==> src/rtl/alu_issue_queue.sv <==
// alu_issue_queue: FIFO-buffered issue stage feeding the ALU datapath.
// Holds DIVU for the divider latency and gates MFHI/MFLO on HiLo settling.
module alu_issue_queue #(
  parameter int DEPTH      = 4,
  parameter int DIV_CYCLES = 32,
  parameter int HILO_LAT   = 1
) (
  input  logic        clk,
  input  logic        reset,
  input  logic        in_valid,
  output logic        in_ready,
  input  logic [31:0] in_dataA,
  input  logic [31:0] in_dataB,
  input  logic [5:0]  in_signal,
  output logic [31:0] dataA,
  output logic [31:0] dataB,
  output logic [5:0]  Signal,
  output logic        res_valid,
  output logic        div_busy,
  output logic        illegal
);
  localparam int PW = $clog2(DEPTH);

  localparam logic [5:0] OP_AND  = 6'd36;
  localparam logic [5:0] OP_OR   = 6'd37;
  localparam logic [5:0] OP_ADD  = 6'd32;
  localparam logic [5:0] OP_SUB  = 6'd34;
  localparam logic [5:0] OP_SLT  = 6'd42;
  localparam logic [5:0] OP_SRL  = 6'd2;
  localparam logic [5:0] OP_SLL  = 6'd0;
  localparam logic [5:0] OP_DIVU = 6'd27;
  localparam logic [5:0] OP_MFHI = 6'd16;
  localparam logic [5:0] OP_MFLO = 6'd18;
  localparam logic [5:0] OP_IDLE = 6'h3f;

  localparam logic [6:0] DIV_LOAD = 7'(DIV_CYCLES - 1);
  localparam logic [1:0] HL_LOAD  = 2'(HILO_LAT);

  typedef struct packed {
    logic [31:0] a;
    logic [31:0] b;
    logic [5:0]  sig;
  } op_t;

  function automatic logic is_legal(input logic [5:0] s);
    case (s)
      OP_AND, OP_OR, OP_ADD, OP_SUB, OP_SLT,
      OP_SRL, OP_SLL, OP_DIVU, OP_MFHI,
      OP_MFLO: is_legal = 1'b1;
      default: is_legal = 1'b0;
    endcase
  endfunction

  function automatic logic is_mf(input logic [5:0] s);
    is_mf = (s == OP_MFHI) || (s == OP_MFLO);
  endfunction

  op_t         mem [DEPTH];
  logic [PW:0] wptr;
  logic [PW:0] rptr;
  op_t         iss;
  op_t         iss_n;
  op_t         head;
  logic [6:0]  div_cnt;
  logic [6:0]  div_cnt_n;
  logic [1:0]  guard;
  logic [1:0]  guard_n;
  logic [1:0]  guard_eff;
  logic        busy_n;
  logic        ill_n;
  logic        full;
  logic        empty;
  logic        push;
  logic        pop;
  logic        rel;
  logic        s_hold;
  logic        s_empty;
  logic        s_ill;
  logic        s_wait;

  assign full  = (wptr[PW-1:0] == rptr[PW-1:0]) &&
                 (wptr[PW] != rptr[PW]);
  assign empty = (wptr == rptr);

  assign in_ready = !full;
  assign push     = in_valid && !full;
  assign head     = mem[rptr[PW-1:0]];

  assign dataA  = iss.a;
  assign dataB  = iss.b;
  assign Signal = iss.sig;

  assign res_valid = is_legal(iss.sig) &&
                     (iss.sig != OP_DIVU) && !div_busy;

  // The release edge already counts as the first guarded cycle.
  assign rel       = div_busy && (div_cnt == 7'd0);
  assign guard_eff = rel ? HL_LOAD : guard;

  assign s_hold  = div_busy && !rel;
  assign s_empty = !s_hold && empty;
  assign s_ill   = !s_hold && !empty &&
                   !is_legal(head.sig);
  assign s_wait  = !s_hold && !empty &&
                   is_legal(head.sig) &&
                   is_mf(head.sig) &&
                   (guard_eff != 2'd0);

  always_comb begin
    iss_n     = iss;
    busy_n    = 1'b0;
    div_cnt_n = 7'd0;
    ill_n     = 1'b0;
    pop       = 1'b0;
    guard_n   = (guard_eff != 2'd0) ?
                guard_eff - 2'd1 : 2'd0;
    unique case (1'b1)
      s_hold: begin
        busy_n    = 1'b1;
        div_cnt_n = div_cnt - 7'd1;
      end
      s_empty, s_wait: begin
        iss_n.sig = OP_IDLE;
      end
      s_ill: begin
        iss_n.sig = OP_IDLE;
        pop       = 1'b1;
        ill_n     = 1'b1;
      end
      default: begin
        iss_n = head;
        pop   = 1'b1;
        if (head.sig == OP_DIVU) begin
          busy_n    = 1'b1;
          div_cnt_n = DIV_LOAD;
        end
      end
    endcase
  end

  always_ff @(posedge clk) begin
    if (push)
      mem[wptr[PW-1:0]] <= '{in_dataA, in_dataB, in_signal};
  end

  always_ff @(posedge clk or negedge reset) begin
    if (!reset) begin
      wptr     <= '0;
      rptr     <= '0;
      iss      <= '{32'd0, 32'd0, OP_IDLE};
      div_busy <= 1'b0;
      div_cnt  <= 7'd0;
      guard    <= 2'd0;
      illegal  <= 1'b0;
    end else begin
      if (push)
        wptr <= wptr + 1'b1;
      if (pop)
        rptr <= rptr + 1'b1;
      iss      <= iss_n;
      div_busy <= busy_n;
      div_cnt  <= div_cnt_n;
      guard    <= guard_n;
      illegal  <= ill_n;
    end
  end

endmodule

==> config.mk <==
export PLATFORM = asap7
export DESIGN_NAME = alu_issue_queue
export DESIGN_NICKNAME = d
export VERILOG_FILES = /design/src/rtl/alu_issue_queue.sv
export SDC_FILE = /design/constraint.sdc
export NUM_CORES = 1
export LEC_CHECK = 0
export BUFFER_PORTS_ARGS = -buffer_cell BUFx2_ASAP7_75t_R
export CAP_MARGIN = 25
export CORE_MARGIN = 1
export CORE_UTILIZATION = 35
export CORNER = TC
export DETAILED_ROUTE_END_ITERATION = 7
export PLACE_DENSITY = 0.5
export RECOVER_POWER = 50
export SLEW_MARGIN = 20
export SYNTH_ARGS = -nofsm -noshare
export SYNTH_HDL_FRONTEND = slang
export SYNTH_SLANG_ARGS = --single-unit
export TNS_END_PERCENT = 5
==> constraint.sdc <==
# times in ps, capacitances in fF
create_clock -name clk -period 1022 [get_ports clk]
set_input_delay 153.3 -clock clk [delete_from_list [all_inputs] [get_ports clk]]
set_output_delay 153.3 -clock clk [all_outputs]
set_load 5 [all_outputs]
# After elaboration in Yosys (flattened, before gate mapping)
# Memories as Yosys holds them, arrays and structs flattened.
# Cells that the tools add are included.
dict set report word_totals {
  ram_bits 280
  memories 1
  out_inout_bits 74
  elab_cells 76
  inputBits 73
  register_bits 87
}
# name depth width rd rd_ports_with_merged_regs write_ports line
set mem_list {}
lappend mem_list {mem 4 70 1 0 1 58} ;# op_t mem [DEPTH];
dict set report classes {
  n_reduce_logical 28
  n_mux 12
  addsub 4
  n_eq_ne 22
}
# cell count
set op_table {}
lappend op_table {{== test 6 bit (second input constant)} 10}
lappend op_table {{== test 6 x 5 -> 1 bit (second input constant)} 6}
lappend op_table {{OR reduction 10 bit} 2}
lappend op_table {{case mux 7 bit (2 select lines)} 1}
lappend op_table {{== test 6 x 2 -> 1 bit (second input constant)} 2}
lappend op_table {{logical AND 1 bit} 12}
lappend op_table {{logical NOT 6 bit} 2}
lappend op_table {{case mux 6 bit (2 select lines)} 1}
lappend op_table {{logical NOT 7 bit} 1}
lappend op_table {{subtractor 7 x 1 -> 7 bit (second input constant)} 1}
lappend op_table {{adder 3 x 1 -> 3 bit (second input constant)} 2}
lappend op_table {{logical NOT 1 bit} 6}
lappend op_table {{two-way mux 1 bit} 6}
lappend op_table {{!= test 6 x 5 -> 1 bit (second input constant)} 1}
lappend op_table {{OR reduction 3 bit} 2}
lappend op_table {{two-way mux 5 bit} 1}
lappend op_table {{two-way mux 2 bit} 2}
lappend op_table {{OR reduction 4 bit} 1}
lappend op_table {{== test 3 bit} 1}
lappend op_table {{== test 2 bit} 1}
lappend op_table {{case mux 1 bit (2 select lines)} 1}
lappend op_table {{nonzero test 2 bit} 1}
lappend op_table {{subtractor 2 x 1 -> 2 bit (second input constant)} 1}
lappend op_table {{logical OR 1 bit} 1}
lappend op_table {{!= test 1 bit} 1}

# Depth between registers and ports, before layout
# Gate-level depths: netlist of the first run.
dict set report logic_depth {
  ltp_word 11
  ltp_mapped 12
  depth_no_buf 7
}

# Worst setup path after synthesis of the first run
# Ideal clock, no wire load.
dict set report synth_path {
  kind {flip-flop to output port}
  startpoint {register iss (netlist bit Signal[5])}
  endpoint {output res_valid}
  stages_incl_launch_ff 6
  required_ps 868.7
  path_slack_ps 651.4
  arrival_time_ps 217.3
  cell_sequence {DFFASRHQNx1 -> INVx1 -> AND2x2 -> AO22x1 -> AO32x1 -> OA211x2}
}
dict set report synth_via {
  elab_chain_cells 5
  word_cells_on_any_way 15
  cone_classes {10 x eq/ne; 1 x mux; 4 x reduce/logical}
}
# element line
set synth_rtl {}
lappend synth_rtl {{start, declared} 61} ;# op_t iss;
lappend synth_rtl {{start signal, assigned} 150} ;# iss <= '{32'd0, 32'd0, OP_IDLE};
lappend synth_rtl {{start signal, assigned} 160} ;# iss <= iss_n;
lappend synth_rtl {{== test 6 bit (tied with other cells)} 46} ;# case (s)
lappend synth_rtl {{OR reduction 10 bit} 46}
lappend synth_rtl {{two-way mux 1 bit} 46}
lappend synth_rtl {{logical AND 1 bit *} 93} ;# assign res_valid = is_legal(iss.sig) &&
lappend synth_rtl {{logical AND 1 bit *} 94} ;# (iss.sig != OP_DIVU) && !div_busy;
lappend synth_rtl {{end, declared} 18} ;# output logic res_valid,
# Every way passes the cells marked *; elsewhere a longest branch is shown, timed or not.

# Worst setup path in the final report of the first run
dict set report layout_path {
  startpoint {register rptr[1]}
  endpoint {memory mem[1][43] (netlist bit)}
}
dict set report layout_via {
  elab_chain_cells 6
}
# element line
set layout_rtl {}
lappend layout_rtl {{start, declared} 60} ;# logic [PW:0] rptr;
lappend layout_rtl {{start signal, assigned} 159} ;# rptr <= rptr + 1'b1;
lappend layout_rtl {{== test 2 bit} 81} ;# assign full = (wptr[PW-1:0] == rptr[PW-1:0]) &&
lappend layout_rtl {{logical AND 1 bit} 81}
lappend layout_rtl {{logical NOT 1 bit} 86} ;# assign push = in_valid && !full;
lappend layout_rtl {{logical AND 1 bit} 86}
lappend layout_rtl {{two-way mux 1 bit} 142} ;# if (push)
lappend layout_rtl {{two-way mux 1 bit (not written as such)} 143} ;# mem[wptr[PW-1:0]] <= '{in_dataA, in_dataB, in_signal};
lappend layout_rtl {{end, declared} 58}
# Every way passes these cells.

==> metrics.txt, run 1 <==
clock tree sinks=367; worst slack, placed=443.8 ps; # hold bufs at CTS=0; xor-xnor portion of the synthesized cell area=0.6791%; CTS tree=done; R2R cell count=9; vias in the first global route=14020; placed insts=2125; Layout area overhead=9.961%; Post-Syn Instances=1768; worst r2r src=rptr[1]; DIE HEIGHT=28.09 um; Setup Skew=12.94 ps; peak fanout along the critical path=88; Worst-Skew Late Latency=97 ps; share of post-route cells with drive strength above 1=26.30%; most common cell after layout, fill and taps aside=AO21x1; share of the synthesized area in the top cell type=34.26%; share of power burned in registers=35.4%; simple-gate portion of the synthesized area=21.71%; highest clock rate=1441 MHz; gr ovfl total=0; PortBufs=146; drt pass-1 iters=4; sw power=1.009 mW; die width=28.09 um; Filler Cells Inserted=3289; Gate power share=51.7%; CTS buffer count=22; cell taking the most area after synthesis=DFFHQNx1; vias=15150; Synth Flop Type=DFFHQNx1; Async SR Flop Fraction=23.71%; LEAKAGE=202.2 nW; Post-Syn Area=238.3 um2; Post-Route Setup TNS=0 ps; Layout Cells excl Fill=2169; max_slew headroom=-50.57%; fin crit share=67.90%; Final Hold Fails=0; # diodes=0; most frequent cells in the layout=415 x AO21x1, 288 x NOR2x1, 280 x DFFHQNx1; RSZ-0062 raised after global routing=no; min setup slack post-route=328.0 ps; Clk pwr share=12.9%; Critical Path RT=1103 ps; I/O pin count=147; Initial DRC Count=305; CP Capture Type=flop; first-pass GRT wire length=7836 um; Rows=96; H-tree depth=1; Seq cells post-synth=367; HPWL after DPL=2861 um; Crit path arrival time=775 ps; clk buf depth=3; Root Driver=BUFx8; reg-to-reg slack, setup=328 ps; Final GP Congestion=0.5312; Avg Inst Size Synth=0.1348 um2; adder-cell share of the synthesized area=0%; DIE AREA=789.2 um2; Initial Util=35.32%; Tmin final=694.0 ps; Total GRT Usage=7.686%; Routed WL=5138 um; failing checks=slew limit; Post-CTS Setup Bufs=0; switching share of total power=36.81%; hold depth=1; post-synthesis cell type count=34; peak supply drop=0.003224 V; PostCTS Resize Cnt=0; R2R Path End=mem[1][43]; Nets=1985; Yosys Warn Count=1; worst setup path category=flop to flop; main combinational cell family by area after synthesis=compound AO/OA/AOI/OAI gates; # DRC=0; Worst-Margin Slew=481.8 ps; number of routed nets with antenna violations=0; Power Dens Cells=10460 nW/um2; Hold EP=dataA[10]; max_cap viols=0; Worst-path clk slew=16 ps; Startpoint Class=flop; sequential area share after synthesis=48.10%; Pins Over Slew Limit=178; Routed WL per cell=2.369 um; status=complete, but fails checks; largest net degree at the start of global routing=130; final setup vio count=0; HP Start=dataA[10]; core area=674.6 um2; worst hold path class=flop to flop; top cells by area, synth=DFFHQNx1 34%, AO21x1 15%, DFFASRHQNx1 14%; routed vias/inst=6.984; post-synthesis compound-gate area fraction=23.10%; cell internal pwr=1.732 mW
-- flip-flops by register name (all words and copies together), names as in the netlist --
name,count
mem,280
dataA,32
dataB,32
div_cnt,7
Signal,6
rptr,3
wptr,3
guard,2
div_busy,1
illegal,1
-- critical path, stage by stage (launching register included) --
cell and delay, ps:
DFFASRHQNx1 59, BUFx2 141, XNOR2x2 72, NAND2x1 14, OR2x2 22, AND3x1 33, AND2x2 25, BUFx2 163
NOR2x1 47, AO21x1 32
-- cells in the mapped netlist, drive strengths merged (4+ instances only) --
cell,count
DFFHQN,280
OA21,68
OA211,11
DFFASRHQN,87
AO21,415
BUF,132
NAND2,15
AOI21,70
OR2,69
INV,90
AND2,136
AND3,73
XNOR2,10
AOI22,4
NOR2,288
-- how the worst max path moves through the flow --
stage	from	end	cells past startpoint
global route	rptr[1]	mem[1][24]	9
floorplan	Signal[5]	res_valid	5
finish	rptr[1]	mem[1][43]	9
CTS	rptr[0]	mem[2][64]	9
global placement	rptr[0]	mem[2][36]	9
detailed placement	rptr[0]	mem[2][43]	9
-- layer usage --
layer / vias up / global-route usage (%) / routed length [um]
M1: 5986 / - / -
M2: 8504 / 19.45 / 2337
M3: 544 / 15.04 / 2341
M4: 115 / 1.591 / 307
M5: 0 / 1.455 / 152
M6: 0 / 0 / 0
M7: - / 0 / 0
-- cells by family (layout without fill, tap and decap cells) --
family,count (synthesis),in the layout
other,1,87
flip-flops,367,367
AO/OA/AOI/OAI,579,579
AND/OR/NAND/NOR,589,589
buffers and inverters,222,296
XOR/XNOR,10,10
-- per-stage QoR --
| stage | power (mW) | util (%) | hold WS, ps | cell area, um2 |
|---|---|---|---|---|
| after floorplan | 2.252 | - | 56.11 | 242.1 |
| after global placement | 2.374 | 37.12 | 57.90 | 250.4 |
| after detailed placement | 2.389 | 37.21 | 58.19 | 251.0 |
| after CTS | 2.740 | 38.69 | 57.98 | 261.0 |
| after global routing | 2.856 | 38.84 | 59.17 | 262.0 |
| final | 2.740 | 38.84 | 57.02 | 262.0 |
-- power by group through the flow --
stage,registers [mW],clock network [mW],logic (mW)
global route,0.983,0.372,1.50
finish,0.970,0.354,1.42
detailed placement,0.985,0,1.40
floorplan,0.967,0,1.28
CTS,0.972,0.361,1.41
global placement,0.986,0,1.39
-- area by class of cell --
| class | count | area, um2 | area share (%) |
|---|---|---|---|
| tie cells | 87 | 3.805 | 1.452 |
| clock buffers | 36 | 9.681 | 3.695 |
| flip-flops and latches | 367 | 114.6 | 43.75 |
| repair buffers | 166 | 14.19 | 5.414 |
| multi-input cells | 1178 | 108.4 | 41.38 |
| clock inverters | 4 | 0.2916 | 0.1113 |
| well taps | 241 | 7.028 | 2.682 |
| inverters | 90 | 3.995 | 1.525 |
No activity file was read; power rests on OpenSTA's default activity.
==> inputs of run 2 (changes only) <==
--- a/config.mk
+++ b/config.mk
@@ -11,7 +11,7 @@
 export CORE_UTILIZATION = 35
 export CORNER = TC
 export DETAILED_ROUTE_END_ITERATION = 7
-export PLACE_DENSITY = 0.5
+export PLACE_DENSITY = 0.52
 export RECOVER_POWER = 50
 export SLEW_MARGIN = 20
 export SYNTH_ARGS = -nofsm -noshare
==> constraint.sdc (replaced) <==
# times in ps, capacitances in fF
create_clock -name clk -period 560 [get_ports clk]
set_input_delay 84 -clock clk [delete_from_list [all_inputs] [get_ports clk]]
set_output_delay 84 -clock clk [all_outputs]
set_load 5 [all_outputs]
==> run 2 against run 1 <==
The flow now finishes without violations; first-iteration DRC count decreased by 14%; count of clock-buffer cells in the layout grew 2; clock skew fell by 3.2 ps; via count hardly changed; cell area barely moved; power grew 81%; flip-flop and latch count did not move; sequential power rose by 84%; die area did not move; critical path depth fell by 1; register-to-register slack got worse by 280 ps; utilization hardly changed; critical path type unchanged; largest cell class unchanged; highest routed layer unchanged.
==> metrics.txt, run 2 (synthesis results as in run 1) <==
vias=15150 (about the same); CP max stage delay=101 ps (was 163 ps); slowest CP cell=DFFASRHQNx1 (was BUFx2); routed vias/inst=6.966 (was 6.984); largest net degree at the start of global routing=123 (was 130); number of routed nets with antenna violations=0 (unchanged); Setup Skew=9.786 ps (was 12.94 ps); H-tree depth=1 (unchanged); Crit path arrival time=597 ps (was 775 ps); Rows=96 (unchanged); worst r2r src=rptr[0] (was rptr[1]); Final GP Congestion=0.5351 (was 0.5312); Routed WL=5146 um (was 5138 um); Design Power=4.956 mW (was 2.740 mW); min setup slack post-route=47.65 ps (was 328.0 ps); # diodes=0 (unchanged); fin crit share=91.49% (was 67.90%); HP Start=in_dataA[30] (was dataA[10]); Hold EP=mem[3][68] (was dataA[10]); Initial DRC Count=263 (was 305); Worst-Margin Slew=312.7 ps (was 481.8 ps); CTS buffer count=22 (unchanged); Layout area overhead=9.997% (was 9.961%); worst slack, placed=53.99 ps (was 443.8 ps); Initial Util=35.32% (unchanged); R2R cell count=8 (was 9); worst hold path class=input pin to flop (was flop to flop); Root Driver=BUFx8 (unchanged); highest clock rate=1952 MHz (was 1441 MHz); peak fanout along the critical path=35 (was 88); Worst path most repeated cell=OA211x2 (was BUFx2); share of post-route cells with drive strength above 1=26.53% (was 26.30%); Worst-Skew Late Latency=94 ps (was 97 ps); Routed WL per cell=2.366 um (was 2.369 um); Tmin final=512.4 ps (was 694.0 ps); gr ovfl total=0 (unchanged); M4 WL=320 um (was 307 um); Critical Path RT=645 ps (was 1103 ps); PostCTS Resize Cnt=0 (unchanged); DIE HEIGHT=28.09 um (unchanged); final setup vio count=0 (unchanged); Design Area, Final=262.1 um2 (was 262.0 um2); Area after DPL=251.9 um2 (was 251.0 um2); worst path cell trace=INVx3 -> OA211x2 -> OA211x2 -> AO22x1 -> AO221x2 -> NAND2x2 -> BUFx10 -> AOI21x1 (was BUFx2 -> XNOR2x2 -> NAND2x1 -> OR2x2 -> AND3x1 -> AND2x2 -> BUFx2 -> NOR2x1 -> AO21x1); HPWL after DPL=3097 um (was 2861 um); worst setup path start=rptr[0] (was rptr[1]); Crit path max-delay family=compound AO/OA/AOI/OAI gates (was buffers and inverters); Buf/Inv on CP=2 (unchanged); Post-CTS Setup Bufs=0 (unchanged); worst setup path category=flop to flop (unchanged); clock tree sinks=367 (unchanged); Nets=1991 (was 1985); most frequent cells in the layout=415 x AO21x1, 288 x NOR2x1, 280 x DFFHQNx1 (unchanged); max reg flops=280 (unchanged); # DRC=0 (unchanged); Startpoint Class=flop (unchanged); vias in the first global route=14170 (was 14020); R2R Path End=dataB[14] (was mem[1][43]); LEAKAGE=202.4 nW (was 202.2 nW); Pins Over Slew Limit=0 (was 178); M2 Wirelength=2344 um (was 2337 um); M3 routed WL=2311 um (was 2341 um); PortBufs=146 (unchanged); Post-Route Setup TNS=0 ps (unchanged); drt pass-1 iters=4 (unchanged); first-pass GRT wire length=7856 um (was 7836 um); status=completed (was complete, but fails checks); max_slew headroom=2.285% (was -50.57%); clk buf depth=3 (unchanged); reg-to-reg slack, setup=48 ps (was 328 ps); DIE AREA=789.2 um2 (unchanged); Final Hold Fails=0 (unchanged); Worst-path clk slew=18 ps (was 16 ps); CTS tree=done (unchanged); # hold bufs at CTS=0 (unchanged); Total GRT Usage=7.699% (was 7.686%); most common cell after layout, fill and taps aside=AO21x1 (unchanged); max_cap viols=0 (unchanged); Power Dens Cells=18910 nW/um2 (was 10460 nW/um2); RSZ-0062 raised after global routing=no (unchanged); hold depth=2 (was 1); CP Capture Type=flop (unchanged); I/O pin count=147 (unchanged); peak supply drop=0.007257 V (was 0.003224 V); die width=28.09 um (unchanged); core area=674.6 um2 (unchanged)
run 2: cell types whose count changed in the layout (fill, tap and decap cells not counted), moves of 2 or more:
cell	previous run	this run
BUFx10	8	5
BUFx16f	25	20
BUFx2	155	153
BUFx3	3	10
BUFx6f	3	9
BUFx8	3	9
INVx3	6	4
run 2: through the flow:
stage,util (%),cells,hold slack (ps)
final,38.85,2175,15.35
after floorplan,-,1854,56.11
after detailed placement,37.33,2133,58.67
after CTS,38.77,2173,10.29
after global placement,37.33,2133,58.21
after global routing,38.85,2175,8.456
run 2: how the worst max path moves through the flow:
| stage | endpoint | cells past startpoint |
|---|---|---|
| global route | mem[0][23] | 9 |
| CTS | dataB[24] | 8 |
| floorplan | dataA[15] | 11 |
| finish | dataB[14] | 8 |
| global placement | dataB[13] | 8 |
| detailed placement | dataB[16] | 8 |
run 2: area by class of cell:
class | count | area (um2)
clock buffer | 38 | 9.535
clock inverter | 2 | 0.1458
fill | 3365 | 412.5
inverter | 90 | 3.995
multi-input combinational | 1178 | 108.4
sequential | 367 | 114.6
tap | 241 | 7.028
tie | 87 | 3.805
timing repair buffer | 172 | 14.57
run 2: report_power, final:
| part | switching (mW) | internal (mW) |
|---|---|---|
| Sequential | 0.282 | 1.50 |
| Clock | 0.275 | 0.354 |
| Combinational | 1.28 | 1.27 |
| Total | 1.84 | 3.12 |
run 2: per-layer routing:
layer	part of all wire (%)	vias up	global-route usage, %
M2	46	8457	19.35
M6	0	0	0
M3	45	572	14.88
M7	0	-	0
M1	-	5997	-
M5	3.3	0	1.772
M4	6.2	126	1.674
